Note: the PDK is modified. The flow below ran on IHP SG13G2 with a modified .lib file, in which the cells' delays, pin capacitances and power were randomly rescaled. The results are therefore not those of the original IHP SG13G2. The other PDK files (.lef, .gds, wire RC) are unchanged.

## src/rtl/ofdm_qam_mapper_if.sv

```systemverilog
// Point stream bundle between the preamble ROM, the QAM mapper and the IFFT stage.
// The mapper takes the slave view; the environment driving it takes the master view.
interface ofdm_qam_mapper_if #(
  parameter int OUT_WIDTH = 16,
  parameter int SC_W      = 6
);
  logic [3:0]                  idata;
  logic                        valid_rom;
  logic                        ready_out;
  logic                        ready_in;
  logic                        valid_out;
  logic signed [OUT_WIDTH-1:0] i_out;
  logic signed [OUT_WIDTH-1:0] q_out;
  logic [SC_W-1:0]             sc_idx;
  logic                        sof;
  logic                        eof;

  modport master (
    output idata, valid_rom, ready_in,
    input  ready_out, valid_out, i_out, q_out, sc_idx, sof, eof
  );

  modport slave (
    input  idata, valid_rom, ready_in,
    output ready_out, valid_out, i_out, q_out, sc_idx, sof, eof
  );
endinterface

```

## src/rtl/ofdm_qam_mapper.sv

```systemverilog
// QPSK / Gray 16-QAM mapper with a one-register map stage, small output FIFO
// and subcarrier framing (sc_idx, sof, eof) for the IFFT stage.
module ofdm_qam_mapper #(
  parameter int OUT_WIDTH  = 16,
  parameter int QPSK_AMP   = 11585,
  parameter int QAM_UNIT   = 5181,
  parameter int FIFO_DEPTH = 4,
  parameter int N_SC       = 64
) (
  input  logic                clk,
  input  logic                reset,
  input  logic                mod_switch,
  output logic                overflow,
  ofdm_qam_mapper_if.slave    bus
);

  localparam int PW   = $clog2(FIFO_DEPTH);
  localparam int CW   = PW + 2;
  localparam int SC_W = $clog2(N_SC);

  localparam logic signed [OUT_WIDTH-1:0] L_QPSK = OUT_WIDTH'(QPSK_AMP);
  localparam logic signed [OUT_WIDTH-1:0] L_U    = OUT_WIDTH'(QAM_UNIT);
  localparam logic signed [OUT_WIDTH-1:0] L_3U   = OUT_WIDTH'(3 * QAM_UNIT);

  logic                        r_mode;
  logic                        r_map_valid;
  logic signed [OUT_WIDTH-1:0] r_map_i;
  logic signed [OUT_WIDTH-1:0] r_map_q;
  logic signed [OUT_WIDTH-1:0] r_fifo_i [FIFO_DEPTH];
  logic signed [OUT_WIDTH-1:0] r_fifo_q [FIFO_DEPTH];
  logic [PW-1:0]               r_wr_ptr;
  logic [PW-1:0]               r_rd_ptr;
  logic [CW-1:0]               r_count;
  logic [SC_W-1:0]             r_sc_idx;
  logic                        r_overflow;

  logic                        w_valid_out;
  logic                        w_pop;
  logic                        w_accept;
  logic [CW-1:0]               w_occ;
  logic [CW-1:0]               w_commit;
  logic signed [OUT_WIDTH-1:0] w_map_i;
  logic signed [OUT_WIDTH-1:0] w_map_q;

  function automatic logic signed [OUT_WIDTH-1:0] gray_level(input logic [1:0] g);
    case (g)
      2'b00:   return -L_3U;
      2'b01:   return -L_U;
      2'b11:   return L_U;
      default: return L_3U;
    endcase
  endfunction

  always_comb begin
    w_map_i = '0;
    w_map_q = '0;
    if (r_mode) begin
      w_map_i = gray_level(bus.idata[3:2]);
      w_map_q = gray_level(bus.idata[1:0]);
    end else begin
      w_map_i = bus.idata[1] ? -L_QPSK : L_QPSK;
      w_map_q = bus.idata[0] ? -L_QPSK : L_QPSK;
    end
  end

  assign w_valid_out = (r_count != '0);
  assign w_pop       = w_valid_out && bus.ready_in;
  assign w_occ       = r_count + CW'(r_map_valid) + CW'(bus.valid_rom);
  // A word is taken only if the FIFO level committed at this edge leaves room
  // for it when it leaves the map register next cycle.
  assign w_commit    = r_count + CW'(r_map_valid) - CW'(w_pop);
  assign w_accept    = !reset && bus.valid_rom && (w_commit < CW'(FIFO_DEPTH));

  always_ff @(posedge clk) begin
    if (reset) begin
      r_mode <= mod_switch;
    end
  end

  always_ff @(posedge clk) begin
    if (reset) begin
      r_map_valid <= 1'b0;
      r_overflow  <= 1'b0;
      r_wr_ptr    <= '0;
      r_rd_ptr    <= '0;
      r_count     <= '0;
      r_sc_idx    <= '0;
    end else begin
      r_map_valid <= w_accept;
      if (bus.valid_rom && !w_accept) begin
        r_overflow <= 1'b1;
      end
      if (r_map_valid) begin
        r_wr_ptr <= r_wr_ptr + 1'b1;
      end
      if (w_pop) begin
        r_rd_ptr <= r_rd_ptr + 1'b1;
        r_sc_idx <= (r_sc_idx == SC_W'(N_SC - 1)) ? '0 : r_sc_idx + 1'b1;
      end
      r_count <= r_count + CW'(r_map_valid) - CW'(w_pop);
    end
  end

  always_ff @(posedge clk) begin
    if (w_accept) begin
      r_map_i <= w_map_i;
      r_map_q <= w_map_q;
    end
    if (!reset && r_map_valid) begin
      r_fifo_i[r_wr_ptr] <= r_map_i;
      r_fifo_q[r_wr_ptr] <= r_map_q;
    end
  end

  assign bus.ready_out = !reset && (w_occ < CW'(FIFO_DEPTH));
  assign bus.valid_out = w_valid_out;
  assign bus.i_out     = w_valid_out ? r_fifo_i[r_rd_ptr] : '0;
  assign bus.q_out     = w_valid_out ? r_fifo_q[r_rd_ptr] : '0;
  assign bus.sc_idx    = r_sc_idx;
  assign bus.sof       = w_valid_out && (r_sc_idx == '0);
  assign bus.eof       = w_valid_out && (r_sc_idx == SC_W'(N_SC - 1));
  assign overflow      = r_overflow;

endmodule

```

## src/flat_wrapper.sv

```systemverilog
// flat-port wrapper written by rule: the top's interface ports become plain ports
module ofdm_qam_mapper_flat 
#(
  parameter int OUT_WIDTH  = 16,
  parameter int QPSK_AMP   = 11585,
  parameter int QAM_UNIT   = 5181,
  parameter int FIFO_DEPTH = 4,
  parameter int N_SC       = 64
)
  (clk, reset, mod_switch, overflow, bus_idata, bus_valid_rom, bus_ready_in, bus_ready_out, bus_valid_out, bus_i_out, bus_q_out, bus_sc_idx, bus_sof, bus_eof);
  ofdm_qam_mapper_if #(.OUT_WIDTH(OUT_WIDTH), .SC_W(6)) bus_i ();
  input  logic clk;
  input  logic reset;
  input  logic mod_switch;
  output logic overflow;
  input wire logic [$bits(bus_i.idata)-1:0] bus_idata;
  input wire logic [$bits(bus_i.valid_rom)-1:0] bus_valid_rom;
  input wire logic [$bits(bus_i.ready_in)-1:0] bus_ready_in;
  output wire logic [$bits(bus_i.ready_out)-1:0] bus_ready_out;
  output wire logic [$bits(bus_i.valid_out)-1:0] bus_valid_out;
  output wire logic [$bits(bus_i.i_out)-1:0] bus_i_out;
  output wire logic [$bits(bus_i.q_out)-1:0] bus_q_out;
  output wire logic [$bits(bus_i.sc_idx)-1:0] bus_sc_idx;
  output wire logic [$bits(bus_i.sof)-1:0] bus_sof;
  output wire logic [$bits(bus_i.eof)-1:0] bus_eof;
  assign bus_i.idata = bus_idata;
  assign bus_i.valid_rom = bus_valid_rom;
  assign bus_i.ready_in = bus_ready_in;
  assign bus_ready_out = bus_i.ready_out;
  assign bus_valid_out = bus_i.valid_out;
  assign bus_i_out = bus_i.i_out;
  assign bus_q_out = bus_i.q_out;
  assign bus_sc_idx = bus_i.sc_idx;
  assign bus_sof = bus_i.sof;
  assign bus_eof = bus_i.eof;
  ofdm_qam_mapper #(.OUT_WIDTH(OUT_WIDTH), .QPSK_AMP(QPSK_AMP), .QAM_UNIT(QAM_UNIT), .FIFO_DEPTH(FIFO_DEPTH), .N_SC(N_SC)) u_core (.clk(clk), .reset(reset), .mod_switch(mod_switch), .overflow(overflow), .bus(bus_i));
endmodule
```

## config.mk

```make
export PLATFORM = ihp-sg13g2
export DESIGN_NAME = ofdm_qam_mapper_flat
export DESIGN_NICKNAME = d
export VERILOG_FILES = /design/src/rtl/ofdm_qam_mapper_if.sv /design/src/rtl/ofdm_qam_mapper.sv /design/src/flat_wrapper.sv
export SDC_FILE = /design/constraint.sdc
export NUM_CORES = 1
export LEC_CHECK = 0
export ABC_CLOCK_PERIOD_IN_PS = 2200
export BUFFER_PORTS_ARGS = -buffer_cell sg13g2_buf_2
export CAP_MARGIN = 20
export CORE_ASPECT_RATIO = 0.8
export CORE_MARGIN = 20
export CORE_UTILIZATION = 35
export CTS_CLUSTER_SIZE = 4
export DETAILED_ROUTE_END_ITERATION = 8
export LIB_FILES = /design/modified/sg13g2_stdcell_typ_1p20V_25C.lib
export SYNTH_ARGS = -nofsm -noshare
export SYNTH_HDL_FRONTEND = slang
export SYNTH_SLANG_ARGS = --single-unit
```

## constraint.sdc

```tcl
create_clock -name clk -period 2.2 [get_ports clk]
set_clock_uncertainty 0.15 [all_clocks]
set_input_delay 0.44 -clock clk [delete_from_list [all_inputs] [get_ports clk]]
set_output_delay 0.44 -clock clk [all_outputs]
set_load 0.02 [all_outputs]
```

## ihp-sg13g2_excerpts/config.mk

```make
# Excerpt of ihp-sg13g2/config.mk
# The design's config.mk overrides what is set with ?=.
export DONT_USE_CELLS += \
sg13g2_lgcp_1 \
sg13g2_sighold \
sg13g2_slgcp_1 \
sg13g2_dfrbp_2
export MIN_ROUTING_LAYER    ?= Metal2
export MAX_ROUTING_LAYER    ?= Metal5
```

## ihp-sg13g2_excerpts/tech.lef

```lef
# Excerpt of ihp-sg13g2/lef/sg13g2_tech.lef
LAYER Metal1
  TYPE ROUTING ;
  DIRECTION HORIZONTAL ;
  PITCH 0.42 ;
  WIDTH 0.16 ;
END Metal1
LAYER Metal2
  TYPE ROUTING ;
  DIRECTION VERTICAL ;
  PITCH 0.48 ;
  WIDTH 0.20 ;
END Metal2
LAYER Metal3
  TYPE ROUTING ;
  DIRECTION HORIZONTAL ;
  PITCH 0.42 ;
  WIDTH 0.20 ;
END Metal3
LAYER Metal4
  TYPE ROUTING ;
  DIRECTION VERTICAL ;
  PITCH 0.48 ;
  WIDTH 0.20 ;
END Metal4
LAYER Metal5
  TYPE ROUTING ;
  DIRECTION HORIZONTAL ;
  PITCH 0.42 ;
  WIDTH 0.20 ;
END Metal5
# Excerpt of ihp-sg13g2/lef/sg13g2_stdcell.lef
SITE CoreSite
  CLASS CORE ;
  SIZE 0.48 BY 3.78 ;
END CoreSite
```

## ihp-sg13g2_excerpts/setRC.tcl

```tcl
# Excerpt of ihp-sg13g2/setRC.tcl
# kohm/um and pF/um, for estimates until the routed wires are extracted.
set_layer_rc -layer Metal2 -resistance 2.53519E-03 -capacitance 1.69121E-04
set_layer_rc -layer Metal3 -resistance 1.54329E-03 -capacitance 1.82832E-04
set_layer_rc -layer Metal4 -resistance 6.31424E-04 -capacitance 1.66454E-04
set_layer_rc -layer Metal5 -resistance 6.84051E-04 -capacitance 8.57431E-05
set_wire_rc -signal -resistance 2.07259E-03 -capacitance 1.73072E-04
set_wire_rc -clock -resistance 2.48603E-03 -capacitance 1.44812E-04
```

## ihp-sg13g2_excerpts/modified/cells.lib

```liberty
/* modified .lib (not the original values) */
/* Excerpt of the modified library that the flow read. Cells: for some kinds of gate, the type with
   the most total area after synthesis of the first run. Some cells of the worst setup path after
   layout of the first run are included. Some of that path's arcs have their delay table, with only
   the index points near the path's slews and loads. The other tables are samples, cut to their
   first index points. Everything else is left out. */
/* /design/modified/sg13g2_stdcell_typ_1p20V_25C.lib (modified) */
library (sg13g2_stdcell_typ_1p20V_25C) {
  delay_model : table_lookup;
  capacitive_load_unit (1,pf);
  leakage_power_unit : "1pW";
  time_unit : "1ns";
  voltage_unit : "1V";
  nom_voltage : 1.2;
  power_lut_template (POWER_7x7ds1) {
    variable_1 : input_transition_time;
    variable_2 : total_output_net_capacitance;
  }
  lu_table_template (TIMING_DELAY_7x7ds1) {
    variable_1 : input_net_transition;
    variable_2 : total_output_net_capacitance;
  }
  power_lut_template (passive_POWER_7x1ds1) {
    variable_1 : input_transition_time;
  }
  cell (sg13g2_a21oi_1) {
    area : 9.072;
    cell_leakage_power : 137.372;
    pin (Y) {
      direction : "output";
      function : "!((A1*A2)+B1)";
      timing () {
        related_pin : "A1";
        timing_sense : negative_unate;
        timing_type : combinational;
        cell_rise (TIMING_DELAY_7x7ds1) {
          index_1 ("0.0186, 0.0966");
          index_2 ("0.001, 0.0234");
          values ( \
            "0.0478484, 0.182277", \
            "0.0741008, 0.215385" \
          );
        }
      }
    }
    pin (A1) {
      direction : "input";
      capacitance : 0.00424963;
    }
    pin (A2) {
      direction : "input";
      capacitance : 0.00429978;
    }
    pin (B1) {
      direction : "input";
      capacitance : 0.00405839;
    }
  }
  cell (sg13g2_and2_1) {
    area : 9.072;
    cell_leakage_power : 129.353;
    pin (X) {
      direction : "output";
      function : "(A*B)";
      timing () {
        related_pin : "A";
        timing_sense : positive_unate;
        timing_type : combinational;
        cell_fall (TIMING_DELAY_7x7ds1) {
          index_1 ("0.0186, 0.0966, 0.174");
          index_2 ("0.001, 0.0234, 0.039");
          values ( \
            "0.0467958, 0.0932073, 0.122194", \
            "0.0746481, 0.122217, 0.151321", \
            "0.092008, 0.140907, 0.170182" \
          );
        }
      }
    }
    pin (A) {
      direction : "input";
      capacitance : 0.0032799;
    }
    pin (B) {
      direction : "input";
      capacitance : 0.00327159;
    }
  }
  cell (sg13g2_buf_1) {
    area : 7.2576;
    cell_leakage_power : 138.999;
    pin (X) {
      direction : "output";
      function : "A";
      timing () {
        related_pin : "A";
        timing_sense : positive_unate;
        timing_type : combinational;
        cell_rise (TIMING_DELAY_7x7ds1) {
          index_1 ("0.0966, 0.174");
          index_2 ("0.0234, 0.039");
          values ( \
            "0.134305, 0.173588", \
            "0.153701, 0.192909" \
          );
        }
        cell_fall (TIMING_DELAY_7x7ds1) {
          index_1 ("0.0186, 0.0966");
          index_2 ("0.039, 0.0648");
          values ( \
            "0.128497, 0.180151", \
            "0.159377, 0.211073" \
          );
        }
      }
      internal_power () {
        related_pin : "A";
        rise_power (POWER_7x7ds1) {
          index_1 ("0.0186, 0.0966, 0.174");
          index_2 ("0.001, 0.0234, 0.039");
          values ( \
            "0.0078859, 0.0084517, 0.00843717", \
            "0.00751141, 0.00797517, 0.00808116", \
            "0.00756384, 0.00790405, 0.00791594" \
          );
        }
      }
    }
    pin (A) {
      direction : "input";
      capacitance : 0.0028066;
    }
  }
  cell (sg13g2_dfrbpq_1) {
    area : 48.9888;
    cell_leakage_power : 730.038;
    pin (Q) {
      direction : "output";
      function : "IQ";
      timing () {
        related_pin : "CLK";
        timing_sense : non_unate;
        timing_type : rising_edge;
        cell_fall (TIMING_DELAY_7x7ds1) {
          index_1 ("0.0186, 0.0966");
          index_2 ("0.0234, 0.039, 0.0648, 0.108");
          values ( \
            "0.175659, 0.204734, 0.252722, 0.333021", \
            "0.207357, 0.236547, 0.284509, 0.364681" \
          );
        }
      }
    }
    pin (CLK) {
      direction : "input";
      capacitance : 0.00307434;
      internal_power () {
        rise_power (passive_POWER_7x1ds1) {
          index_1 ("0.0186, 0.0966");
          values ( \
            "0.017233, 0.0166304" \
          );
        }
      }
    }
    pin (D) {
      direction : "input";
      capacitance : 0.00157578;
    }
    pin (RESET_B) {
      direction : "input";
      capacitance : 0.00564619;
    }
    ff (IQ,IQN) {
      clear : "RESET_B'";
      clocked_on : "CLK";
      next_state : "D";
    }
  }
  cell (sg13g2_inv_1) {
    area : 5.4432;
    cell_leakage_power : 60.4831;
    pin (Y) {
      direction : "output";
      function : "!(A)";
      timing () {
        related_pin : "A";
        timing_sense : negative_unate;
        timing_type : combinational;
        cell_fall (TIMING_DELAY_7x7ds1) {
          index_1 ("0.0966, 0.174, 0.3294");
          index_2 ("0.0234, 0.039");
          values ( \
            "0.096637, 0.127495", \
            "0.124554, 0.160861", \
            "0.166329, 0.213166" \
          );
        }
      }
    }
    pin (A) {
      direction : "input";
      capacitance : 0.00301082;
    }
  }
  cell (sg13g2_mux2_1) {
    area : 18.144;
    cell_leakage_power : 298.07;
    pin (X) {
      direction : "output";
      function : "(!S*A0)+(S*A1)";
      timing () {
        related_pin : "A0";
        timing_sense : positive_unate;
        timing_type : combinational;
        cell_rise (TIMING_DELAY_7x7ds1) {
          index_1 ("0.0186, 0.0966");
          index_2 ("0.001, 0.0234");
          values ( \
            "0.093315, 0.176728", \
            "0.135262, 0.219067" \
          );
        }
      }
      internal_power () {
        related_pin : "S";
        rise_power (POWER_7x7ds1) {
          index_1 ("0.0186, 0.0966, 0.174");
          index_2 ("0.001, 0.0234, 0.039");
          values ( \
            "0.00853216, 0.00888993, 0.00891578", \
            "0.0084463, 0.00878593, 0.00884082", \
            "0.00841698, 0.00869005, 0.00874795" \
          );
        }
      }
    }
    pin (A0) {
      direction : "input";
      capacitance : 0.00286397;
    }
    pin (A1) {
      direction : "input";
      capacitance : 0.00297115;
    }
    pin (S) {
      direction : "input";
      capacitance : 0.00520182;
    }
  }
  cell (sg13g2_nand2_1) {
    area : 7.2576;
    cell_leakage_power : 64.9965;
    pin (Y) {
      direction : "output";
      function : "!(A*B)";
      timing () {
        related_pin : "A";
        timing_sense : negative_unate;
        timing_type : combinational;
        cell_rise (TIMING_DELAY_7x7ds1) {
          index_1 ("0.0186, 0.0966, 0.174");
          index_2 ("0.001, 0.0234, 0.039");
          values ( \
            "0.0179472, 0.0686196, 0.102776", \
            "0.0345274, 0.102315, 0.13769", \
            "0.0428016, 0.129013, 0.168613" \
          );
        }
      }
    }
    pin (A) {
      direction : "input";
      capacitance : 0.0031168;
    }
    pin (B) {
      direction : "input";
      capacitance : 0.00321637;
    }
  }
  cell (sg13g2_nor2_1) {
    area : 7.2576;
    cell_leakage_power : 86.2404;
    pin (Y) {
      direction : "output";
      function : "!(A+B)";
    }
    pin (A) {
      direction : "input";
      capacitance : 0.00407451;
    }
    pin (B) {
      direction : "input";
      capacitance : 0.00391154;
    }
  }
  cell (sg13g2_nor4_1) {
    area : 10.8864;
    pin (Y) {
      direction : "output";
      function : "!(A+B+C+D)";
      timing () {
        related_pin : "B";
        timing_sense : negative_unate;
        timing_type : combinational;
        cell_rise (TIMING_DELAY_7x7ds1) {
          index_1 ("0.0186, 0.0966, 0.174, 0.3294");
          index_2 ("0.001, 0.0234");
          values ( \
            "0.116522, 0.396707", \
            "0.142837, 0.424312", \
            "0.160435, 0.446367", \
            "0.185258, 0.488467" \
          );
        }
      }
    }
    pin (A) {
      direction : "input";
      capacitance : 0.00400224;
    }
    pin (B) {
      direction : "input";
      capacitance : 0.00402402;
    }
    pin (C) {
      direction : "input";
      capacitance : 0.00398292;
    }
    pin (D) {
      direction : "input";
      capacitance : 0.00379567;
    }
  }
  cell (sg13g2_o21ai_1) {
    area : 9.072;
    cell_leakage_power : 126.64;
    pin (Y) {
      direction : "output";
      function : "!((A1+A2)*B1)";
      timing () {
        related_pin : "A1";
        timing_sense : negative_unate;
        timing_type : combinational;
        cell_rise (TIMING_DELAY_7x7ds1) {
          index_1 ("0.0186, 0.0966, 0.174");
          index_2 ("0.001, 0.0234");
          values ( \
            "0.0621626, 0.207973", \
            "0.0886739, 0.23811", \
            "0.105912, 0.263901" \
          );
        }
      }
    }
    pin (A1) {
      direction : "input";
      capacitance : 0.00367499;
    }
    pin (A2) {
      direction : "input";
      capacitance : 0.00364125;
    }
    pin (B1) {
      direction : "input";
      capacitance : 0.0034985;
    }
  }
  cell (sg13g2_or4_1) {
    area : 14.5152;
    cell_leakage_power : 89.3585;
    pin (X) {
      direction : "output";
      function : "(A+B+C+D)";
      timing () {
        related_pin : "A";
        timing_sense : positive_unate;
        timing_type : combinational;
        cell_rise (TIMING_DELAY_7x7ds1) {
          index_1 ("0.0186, 0.0966");
          index_2 ("0.001, 0.0234, 0.039");
          values ( \
            "0.0641725, 0.130331, 0.172307", \
            "0.105098, 0.171112, 0.213102" \
          );
        }
      }
    }
    pin (A) {
      direction : "input";
      capacitance : 0.00253609;
    }
    pin (B) {
      direction : "input";
      capacitance : 0.00244721;
    }
    pin (C) {
      direction : "input";
      capacitance : 0.0024151;
    }
    pin (D) {
      direction : "input";
      capacitance : 0.00233464;
    }
  }
  cell (sg13g2_tiehi) {
    area : 7.2576;
    cell_leakage_power : 43.5496;
    pin (L_HI) {
      direction : "output";
      function : "1";
    }
  }
  cell (sg13g2_xnor2_1) {
    area : 14.5152;
    cell_leakage_power : 192.819;
    pin (Y) {
      direction : "output";
      function : "!(A^B)";
      timing () {
        related_pin : "A";
        timing_sense : non_unate;
        timing_type : combinational;
        cell_rise (TIMING_DELAY_7x7ds1) {
          index_1 ("0.0186, 0.0966, 0.174");
          index_2 ("0.001, 0.0234, 0.039");
          values ( \
            "0.0533082, 0.182687, 0.27082", \
            "0.080299, 0.214211, 0.302701", \
            "0.0970663, 0.24144, 0.330694" \
          );
        }
      }
    }
    pin (A) {
      direction : "input";
      capacitance : 0.00674615;
    }
    pin (B) {
      direction : "input";
      capacitance : 0.00610597;
    }
  }
}
```

Results with the modified .lib:
The excerpt's cells in the synthesized netlist of the first run
{"cell": "dfrbpq_1", "n": 89, "total_area_um2": 4360.0}
{"cell": "mux2_1", "n": 60, "total_area_um2": 1088.6}
{"cell": "buf_1", "n": 30, "total_area_um2": 217.7}
{"cell": "nor2_1", "n": 24, "total_area_um2": 174.2}
{"cell": "xnor2_1", "n": 11, "total_area_um2": 159.7}
{"cell": "and2_1", "n": 17, "total_area_um2": 154.2}
{"cell": "nand2_1", "n": 11, "total_area_um2": 79.8}
{"cell": "o21ai_1", "n": 8, "total_area_um2": 72.6}
{"cell": "a21oi_1", "n": 5, "total_area_um2": 45.4}
{"cell": "inv_1", "n": 8, "total_area_um2": 43.5}
{"cell": "nor4_1", "n": 3, "total_area_um2": 32.7}
{"cell": "or4_1", "n": 1, "total_area_um2": 14.5}
{"cell": "tiehi", "n": 1, "total_area_um2": 7.3}
{"cell": "types not in the excerpt (19)", "n": 62, "total_area_um2": 1148.4}
{"cell": "total", "n": 330, "total_area_um2": 7598.6}

Worst setup path after layout of the first run, arc by arc
Extracted parasitics: loads include the wires, and delays are computed at the effective capacitance, not at the whole load.
{"block": "layout_path_start", "path_type": "register -> output", "launch_clock_arrival_ns": 0.2830}
{"cell": "dfrbpq_1", "pins": "CLK->Q", "edges": "rise->fall", "input_wire_delay_ns": 0.0000, "input_transition_ns": 0.0272, "load_cap_pF": 0.0417, "cell_delay_ns": 0.2126}
{"cell": "nor4_1", "pins": "B->Y", "edges": "fall->rise", "input_wire_delay_ns": 0.0005, "input_transition_ns": 0.1114, "load_cap_pF": 0.0049, "cell_delay_ns": 0.1952}
{"cell": "buf_1", "pins": "A->X", "edges": "rise->rise", "input_wire_delay_ns": 0.0000, "input_transition_ns": 0.1543, "load_cap_pF": 0.0259, "cell_delay_ns": 0.1548}
{"cell": "inv_1", "pins": "A->Y", "edges": "rise->fall", "input_wire_delay_ns": 0.0001, "input_transition_ns": 0.1011, "load_cap_pF": 0.0278, "cell_delay_ns": 0.1067}
{"cell": "buf_1", "pins": "A->X", "edges": "fall->fall", "input_wire_delay_ns": 0.0002, "input_transition_ns": 0.0827, "load_cap_pF": 0.0604, "cell_delay_ns": 0.1946}
{"cell": "and2_1", "pins": "A->X", "edges": "fall->fall", "input_wire_delay_ns": 0.0038, "input_transition_ns": 0.1721, "load_cap_pF": 0.0190, "cell_delay_ns": 0.1307}
{"cell": "buf_2", "pins": "A->X", "edges": "fall->fall", "input_wire_delay_ns": 0.0003, "input_transition_ns": 0.0583, "load_cap_pF": 0.0241, "cell_delay_ns": 0.0996}
{"block": "layout_path_end", "arrival_time_ns": 1.3826, "t_required_ns": 1.6100, "setup_slack_ns": 0.2274}

Results with the modified .lib:
==> results of run 1 <==
## cell usage in the layout (no fill, tap or decap), types with 2 or more instances in the layout
master / n
dfrbpq_1: 89
buf_1: 16
nand3b_1: 2
and3_1: 3
nor4_1: 3
buf_8: 2
buf_16: 16
mux2_2: 5
o21ai_1: 8
inv_1: 8
nand2b_1: 4
and2_1: 17
mux4_1: 14
xor2_1: 6
a21oi_1: 5
nor2_1: 24
tiehi: 89
xnor2_1: 11
a22oi_1: 3
mux2_1: 60
nand2_1: 11
nor3_1: 6
nand3_1: 3
buf_2: 61
a21o_1: 2
nor2b_1: 6
## cell usage after synthesis (5+ instances only)
cell type	count	area [um2]
mux2_1	60	1090
mux2_2	5	99.8
dfrbpq_1	89	4360
xor2_1	6	87.1
and2_1	17	154
xnor2_1	11	160
buf_1	30	218
nor3_1	6	54.4
nor2b_1	6	54.4
nor2_1	24	174
mux4_1	14	533
a21oi_1	5	45.4
inv_1	8	43.5
o21ai_1	8	72.6
nand2_1	11	79.8
## state kept, by name, indices dropped and copies added, names as in the netlist, named ones only
register / cells
u_core.r_map_i: 7
u_core.r_wr_ptr: 2
u_core.r_rd_ptr: 2
u_core.r_mode: 1
u_core.r_fifo_i: 28
u_core.bus.sc_idx: 6
u_core.r_fifo_q: 28
u_core.r_map_valid: 1
u_core.overflow: 1
u_core.r_count: 4
u_core.r_map_q: 7
## cells by family (layout without fill, tap and decap cells)
kind of cell / Yosys count / count (layout) / share of synthesized area (%)
compound gates: 19 / 19 / 2.51
simple gates: 84 / 84 / 9.65
mux: 79 / 79 / 22.7
xor+xnor: 17 / 17 / 3.25
buf+inv: 41 / 103 / 4.47
flops: 89 / 89 / 57.4
other cells: 1 / 89 / 0.0955
## worst paths after layout
check,to,depth (start not counted),slack (ns)
setup / recovery,bus_i_out[12],6,0.23
hold / removal,u_core.overflow,2,0.12
setup reg to reg,u_core.r_count[1],8,0.61
hold reg to reg,u_core.overflow,2,0.12
## layer usage
layer	routed length (um)	vias to the layer above
Metal3	5690	12
Metal5	0	-
Metal1	-	1422
Metal4	36	0
Metal2	6510	1149
## tightest hold or removal path, delay by kind of cell, from the launching register on
family	cells	cell delay (ns)
AO/OA/AOI/OAI	1	0.05
flip-flops	1	0.15
AND/OR/NAND/NOR	1	0.03
## cell type report
type	count	area, um2	share of cell area [%]
Clock buffer	24	813	8.66
Inverter	8	43.5	0.464
Multi-Input combinational cell	199	2890	30.8
Sequential cell	89	4360	46.5
Tie cell	89	646	6.88
Timing Repair Buffer	71	630	6.71
## per-stage QoR
step	power, W	util [%]	instance area (um2)
floorplan	0.00519	-	8240
global placement	0.00558	40.6	8570
detailed placement	0.00560	40.6	8570
CTS	0.00776	44.5	9380
global route	0.00793	44.5	9380
finish	0.00769	44.5	9380
## power by group
| group | switching, W | internal [W] | total, W |
|---|---|---|---|
| registers | 0.000192 | 0.00414 | 0.00433 |
| logic | 0.000542 | 0.000672 | 0.00121 |
| clock network | 0.000563 | 0.00159 | 0.00215 |
| total | 0.00130 | 0.00640 | 0.00769 |
==> flow_metrics.env, run 1 <==
export IMPL_ir_drop_mv=16.6
export IMPL_max_freq_mhz=507
export IMPL_pre_cts_slack_ns=0.394
export IMPL_detail_route_first_pass_iterations=4
export IMPL_finalCriticalPeriod_ns=1.97
export IMPL_maxSlewViolCount=0
export IMPL_die_area_mm2=0.0352
export IMPL_grt_first_pass_wirelength_um=19400
export IMPL_finalSetupViolCount=0
export IMPL_tightest_slew_ns=0.425
export IMPL_grt_max_degree=17
export IMPL_drc=0
export IMPL_drtAntennaViolNets=0
export IMPL_status="finished, violations left"
export IMPL_critPathKind="flop to output port"
export IMPL_track_usage_pct=4.95
export IMPL_cts_setup_buffers=0
export IMPL_maxCapViolCount=0
export IMPL_grt_overflow=0
export IMPL_ys_warn_count=1
export IMPL_setup_ws_ns=0.227
export IMPL_postCtsHoldBufs=0
export IMPL_antenna_found_initial=0
export IMPL_clock_sinks=89
export IMPL_wirelength_um=12200
export IMPL_avgSynthCellArea_um2=23.0
export IMPL_timing_rr_start="u_core.r_count[3]"
export IMPL_arrival_ns=1.38
export IMPL_vias=2583
export IMPL_start_util_pct=36.0
export IMPL_tns_ns=0
export IMPL_pin_count=52
export IMPL_numPortBuffers=51
export IMPL_hp_class="flop to flop"
export IMPL_drtIter0Drc=85
export IMPL_nWellTaps=0
export IMPL_maxSlewHeadroom_pct=83.0
export IMPL_start_kind="flop"
export IMPL_grt_pass1_vias=2849
export IMPL_die_x_um=205
export IMPL_final_net_count=484
export IMPL_fillers=1238
export IMPL_syn_to_final_growth_pct=23.5
export IMPL_synthCells=330
export IMPL_die_h_um=172
export IMPL_hold_viol_final=0
export IMPL_ys_ff_latch=89
export IMPL_cts_resized=0
export IMPL_core_area_mm2=0.0211
export IMPL_synth_cell_types=32
export IMPL_gp_congestion=0.485
export IMPL_cp_slowest_cell="dfrbpq_1"
export IMPL_detail_route_wl_per_cell_um=25.5
export IMPL_crit_path_max_incr_delay_ns=0.21
export IMPL_clk_path_buf_depth=2
export IMPL_rows=34
export IMPL_whs_ns=0.118
export IMPL_placedCellCount=456
export IMPL_crit_required_ns=1.61
export IMPL_cp_num_buf_inv=4
export IMPL_metal4_usage_pct=0
export IMPL_dp_hpwl_um=9110
export IMPL_rsz0062_at_grt="no"
export IMPL_root_buffer="buf_8"
export IMPL_crit_chain="nor4_1 -> buf_1 -> inv_1 -> buf_1 -> and2_1 -> buf_2"
export IMPL_min_from="u_core.overflow"
export IMPL_metal3_usage_pct=8.45
export IMPL_ys_seq_area_share_pct=57.4
export IMPL_drv_fanout=1
export IMPL_p_per_area_mw_per_mm2=820
export IMPL_leakagePower_nw=651
export IMPL_crit_fanout=8
export IMPL_worstSetupEndpointType="output port"
export IMPL_cp_top_family="buffers and inverters"
export IMPL_cts_inserted_buffers=17
export IMPL_routed_via_density=5.38
export IMPL_cpMostUsedCell="buf_1"
export IMPL_synthFlopType="dfrbpq_1"
export IMPL_grtUsagemetal2_pct=11.7
export IMPL_syn_cell_area_mm2=0.00760
export IMPL_busiest_layer="Metal2"
export IMPL_drive_gt1_share_pct=17.9
export IMPL_htreeDepth=4
export IMPL_n_antenna_cell=0
export IMPL_fin_crit_sh_pct=89.7
export IMPL_fin_cells=480
export IMPL_path_clk_slew_ns=0.03
export IMPL_violations="fanout limit"
export IMPL_insertion_delay_ns=0.30
export IMPL_cts_tree="done"
export IMPL_critPathLaunch="u_core.r_count[3]"
No activity file was read; power rests on OpenSTA's default activity.
==> run 2: changes to the inputs <==
==> constraint.sdc (replaced) <==
create_clock -name clk -period 2.2 [get_ports clk]
set_clock_uncertainty 0.15 [all_clocks]
set_input_delay 0.44 -clock clk [delete_from_list [all_inputs] [get_ports clk]]
set_output_delay 0.44 -clock clk [all_outputs]
set_load 0.1 [all_outputs]
Results with the modified .lib:
==> run 2 against run 1 <==
  * The flow still finishes with violations (fanout limit)
  * Register-to-register slack gained 0.02 ns
  * Non-clock buffer count grew 3
  * Design area grew 0.19%
  * Power grew 11%
  * Wire length grew 5.4%
  * Core utilization grew 0.086 points
  * Flip-flop and latch count is the same
  * Critical path type unchanged
  * Critical endpoint unchanged
  * Largest cell class unchanged
  * Highest routed layer unchanged
==> flow_metrics.env, run 2 (same netlist as run 1, synthesis figures left out) <==
export IMPL_clk_path_buf_depth=2
export IMPL_routed_via_density=5.37
export IMPL_die_area_mm2=0.0352
export IMPL_worstSetupEndpointType="output port"
export IMPL_fin_crit_sh_pct=90.0
export IMPL_multiInputGateArea_mm2=0.00290
export IMPL_cts_inserted_buffers=17
export IMPL_finalCriticalPeriod_ns=1.98
export IMPL_rows=34
export IMPL_cp_num_buf_inv=3
export IMPL_drive_gt1_share_pct=18.0
export IMPL_grt_overflow=0
export IMPL_fin_util_pct=44.6
export IMPL_core_area_mm2=0.0211
export IMPL_antenna_found_initial=0
export IMPL_drtAntennaViolNets=0
export IMPL_htreeDepth=4
export IMPL_gp_congestion=0.489
export IMPL_cts_resized=0
export IMPL_rsz0062_at_grt="no"
export IMPL_maxCapViolCount=0
export IMPL_reg_largest_list="u_core.r_fifo_i x28, u_core.r_fifo_q x28"
export IMPL_tns_ns=0
export IMPL_arrival_ns=1.39
export IMPL_start_util_pct=36.0
export IMPL_maxSlewHeadroom_pct=87.4
export IMPL_p_per_area_mw_per_mm2=912
export IMPL_detail_route_first_pass_iterations=4
export IMPL_wl_metal3_um=5890
export IMPL_cp_slowest_cell="nor4_1"
export IMPL_crit_required_ns=1.61
export IMPL_numPortBuffers=51
export IMPL_dp_hpwl_um=9510
export IMPL_finalSetupViolCount=0
export IMPL_tightest_slew_ns=0.315
export IMPL_wirelength_um=12900
export IMPL_seqCellArea_mm2=0.00436
export IMPL_cp_top_family="buffers and inverters"
export IMPL_cts_tree="done"
export IMPL_crit_chain="nor4_1 -> inv_1 -> buf_2 -> and2_1 -> buf_2"
export IMPL_grt_first_pass_wirelength_um=19800
export IMPL_fin_cells=483
export IMPL_start_kind="flop"
export IMPL_syn_to_final_growth_pct=23.7
export IMPL_root_buffer="buf_8"
export IMPL_vias=2595
export IMPL_crit_path_max_incr_delay_ns=0.22
export IMPL_ir_drop_mv=5.72
export IMPL_die_h_um=172
export IMPL_path_clk_slew_ns=0.03
export IMPL_status="finished, violations left"
export IMPL_critPathKind="flop to output port"
export IMPL_max_freq_mhz=505
export IMPL_track_usage_pct=5.17
export IMPL_drc=0
export IMPL_pin_count=52
export IMPL_grt_pass1_vias=2876
export IMPL_insertion_delay_ns=0.29
export IMPL_grt_max_degree=17
export IMPL_final_net_count=487
export IMPL_crit_fanout=8
export IMPL_violations="fanout limit"
export IMPL_hold_viol_final=0
export IMPL_leakagePower_nw=654
export IMPL_hp_class="flop to flop"
export IMPL_nWellTaps=0
export IMPL_cts_setup_buffers=0
export IMPL_final_cell_mix="dfrbpq_1 (89), tiehi (89), buf_2 (62)"
export IMPL_drtIter0Drc=66
export IMPL_finalPower_w=0.00858
export IMPL_placedCellCount=459
export IMPL_cpMostUsedCell="buf_2"
export IMPL_n_antenna_cell=0
export IMPL_drv_fanout=1
export IMPL_die_x_um=205
export IMPL_wl_metal4_um=87
export IMPL_maxSlewViolCount=0
export IMPL_detail_route_wl_per_cell_um=26.7
export IMPL_postCtsHoldBufs=0
export IMPL_fillers=1220
export IMPL_wl_metal2_um=6920
export IMPL_clock_sinks=89
run 2: cell types whose count changed in the layout (fill, tap and decap cells not counted), sizes merged:
cell / change
buf: +3
run 2: layout make-up:
cell class	instances	share of cell area, %
inverters	8	0.463
clock buffers	24	8.65
multi-input cells	199	30.9
repair buffers	74	6.77
flip-flops and latches	89	46.4
tie cells	89	6.87
run 2: final timing paths:
| check | from | end | cells after the start | slack, ns |
|---|---|---|---|---|
| setup / recovery | u_core.r_count[3] | bus_i_out[12] | 5 | 0.22 |
| hold / removal | u_core.overflow | u_core.overflow | 2 | 0.11 |
| setup reg to reg | u_core.r_count[0] | u_core.r_map_q[7] | 6 | 0.63 |
| hold reg to reg | u_core.overflow | u_core.overflow | 2 | 0.11 |
run 2: where the power goes:
| group | total (W) | internal, W | switching, W |
|---|---|---|---|
| Sequential | 0.00431 | 0.00414 | 0.000174 |
| Combinational | 0.00211 | 0.000684 | 0.00142 |
| Clock | 0.00216 | 0.00159 | 0.000571 |
| Total | 0.00858 | 0.00641 | 0.00217 |
run 2: routing by layer:
layer / track usage (%) / vias up / part of all wire (%)
Metal1: - / 1426 / -
Metal2: 12.8 / 1132 / 54
Metal3: 8.39 / 37 / 46
Metal4: 0 / 0 / 0.67
Metal5: 0 / - / 0
run 2: per-stage QoR:
step	cell area (um2)	hold slack, ns	setup slack [ns]
3_5_place_dp	8590	0.110	0.357
3_3_place_gp	8590	0.107	0.398
2_1_floorplan	8250	0.109	0.0167
5_1_grt	9400	0.130	0.133
6_report	9400	0.115	0.221
4_1_cts	9400	0.116	0.192
run 2: worst register-to-register path, stage by stage, from the launching register on:
cell and delay (ns):
dfrbpq_1 0.24, nor2_2 0.10, a21o_1 0.15, a221oi_1 0.19, or2_1 0.22, buf_1 0.17
mux2_2 0.25
==> run 3: changes to the inputs <==
--- a/config.mk
+++ b/config.mk
@@ -11,9 +11,11 @@
 export CORE_ASPECT_RATIO = 0.8
 export CORE_MARGIN = 20
 export CORE_UTILIZATION = 35
+export CTS_BUF_LIST = sg13g2_buf_4 sg13g2_buf_8
 export CTS_CLUSTER_SIZE = 4
 export DETAILED_ROUTE_END_ITERATION = 8
 export LIB_FILES = /design/modified/sg13g2_stdcell_typ_1p20V_25C.lib
+export RECOVER_POWER = 25
 export SYNTH_ARGS = -nofsm -noshare
 export SYNTH_HDL_FRONTEND = slang
 export SYNTH_SLANG_ARGS = --single-unit
Results with the modified .lib:
==> run 3 against run 2 <==
  * The flow still finishes with violations (fanout limit)
  * Clock power down 43%
  * Register-to-register slack lost 0.06 ns
  * Core utilization shrank 1.8 points
  * Clock-buffer cell count fell by 7
  * Flip-flop and latch count stayed put
  * First-iteration DRC count rose by 27%
  * Die area unchanged
  * Sequential power hardly changed
  * Power decreased by 11%
==> flow_metrics.env, run 3 (same netlist as run 1, synthesis figures left out) <==
export IMPL_violations="fanout limit"
export IMPL_leakagePower_nw=657
export IMPL_final_net_count=487
export IMPL_critPathKind="flop to output port"
export IMPL_worstSetupEndpointType="output port"
export IMPL_fin_crit_sh_pct=85.9
export IMPL_maxCapViolCount=0
export IMPL_crit_fanout=6
export IMPL_rsz0062_at_grt="no"
export IMPL_numPortBuffers=51
export IMPL_wl_metal3_um=5870
export IMPL_clk_path_buf_depth=2
export IMPL_grt_overflow=0
export IMPL_postCtsHoldBufs=0
export IMPL_p_per_area_mw_per_mm2=849
export IMPL_antenna_found_initial=0
export IMPL_drc=0
export IMPL_maxSlewViolCount=0
export IMPL_arrival_ns=1.30
export IMPL_cts_resized=0
export IMPL_wirelength_um=12700
export IMPL_drive_gt1_share_pct=14.7
export IMPL_top_layer="Metal4"
export IMPL_nWellTaps=0
export IMPL_dp_hpwl_um=9510
export IMPL_max_freq_mhz=529
export IMPL_grt_pass1_vias=2900
export IMPL_hold_viol_final=0
export IMPL_grt_max_degree=17
export IMPL_root_buffer="buf_8"
export IMPL_reg_largest_list="u_core.r_fifo_i x28, u_core.r_fifo_q x28"
export IMPL_hp_class="flop to flop"
export IMPL_core_area_mm2=0.0211
export IMPL_ir_drop_mv=11.2
export IMPL_detail_route_first_pass_iterations=4
export IMPL_fillers=1248
export IMPL_die_area_mm2=0.0352
export IMPL_gp_congestion=0.489
export IMPL_die_x_um=205
export IMPL_final_cell_mix="dfrbpq_1 (89), tiehi (89), mux2_1 (60)"
export IMPL_drtIter0Drc=84
export IMPL_maxSlewHeadroom_pct=84.7
export IMPL_status="finished, violations left"
export IMPL_track_usage_pct=5.08
export IMPL_start_kind="flop"
export IMPL_vias=2571
export IMPL_insertion_delay_ns=0.22
export IMPL_fin_cells=483
export IMPL_crit_required_ns=1.61
export IMPL_path_clk_slew_ns=0.03
export IMPL_placedCellCount=459
export IMPL_pin_count=52
export IMPL_crit_path_max_incr_delay_ns=0.37
export IMPL_die_h_um=172
export IMPL_tightest_slew_ns=0.383
export IMPL_tns_ns=0
export IMPL_grt_first_pass_wirelength_um=19700
export IMPL_drv_fanout=1
export IMPL_wl_metal4_um=30
export IMPL_syn_to_final_growth_pct=18.6
export IMPL_rows=34
export IMPL_crit_chain="buf_1 -> mux4_1 -> and2_1 -> buf_2"
export IMPL_clock_sinks=89
export IMPL_start_util_pct=36.0
export IMPL_detail_route_wl_per_cell_um=26.4
export IMPL_wl_metal2_um=6830
export IMPL_finalSetupViolCount=0
export IMPL_htreeDepth=4
export IMPL_n_antenna_cell=0
export IMPL_finalCriticalPeriod_ns=1.89
export IMPL_cts_setup_buffers=0
export IMPL_cp_slowest_cell="mux4_1"
export IMPL_cts_tree="done"
export IMPL_drtAntennaViolNets=0
export IMPL_cts_inserted_buffers=17
export IMPL_routed_via_density=5.32
[run 3: changes by cell type in the layout (fill, tap and decap cells not counted)]
cell	delta
buf_8	+16
buf_1	+9
buf_16	-16
buf_2	-16
inv_1	+7
[run 3: cell type report]
class	count	area, um2	area share (%)
clock inverter	7	38.1	0.423
sequential	89	4360	48.4
clock buffer	17	401	4.45
tie	89	646	7.17
timing repair buffer	74	621	6.89
inverter	8	43.5	0.483
multi-input combinational	199	2900	32.2
[run 3: worst paths after layout]
path                          start                 to  slack (ns)  depth (start not counted)
setup / recovery               flop       bus_i_out[9]        0.31                          4
hold / removal      u_core.overflow    u_core.overflow        0.11                          2
setup reg to reg  u_core.r_count[0]  u_core.r_map_q[7]        0.57                          6
hold reg to reg     u_core.overflow    u_core.overflow        0.11                          2
[run 3: routing by layer]
layer   track usage [%]  up-vias
Metal4                0        0
Metal1                -     1426
Metal2             12.2     1133
Metal5                0        -
Metal3             8.51       12
[run 3: through the flow]
step / hold slack, ns / util [%] / power (W) / area [um2] / worst slack [ns]
after global routing: 0.130 / 42.7 / 0.00785 / 9010 / 0.211
after detailed placement: 0.110 / 40.7 / 0.00646 / 8590 / 0.357
final: 0.112 / 42.7 / 0.00765 / 9010 / 0.310
after CTS: 0.116 / 42.8 / 0.00770 / 9030 / 0.272
after global placement: 0.107 / 40.7 / 0.00644 / 8590 / 0.398
after floorplan: 0.109 / - / 0.00605 / 8250 / 0.0167
[run 3: critical path: cells and delay by family (launching register included)]
family                 cells  cell delay (ns)
buffers and inverters      2             0.45
muxes                      1             0.37
DFF                        1             0.16
and+or+nand+nor            1             0.10
[run 3: power by group]
group | switching (W) | internal, W
sequential | 0.000173 | 0.00413
combinational | 0.00142 | 0.000681
clock | 0.000447 | 0.000792
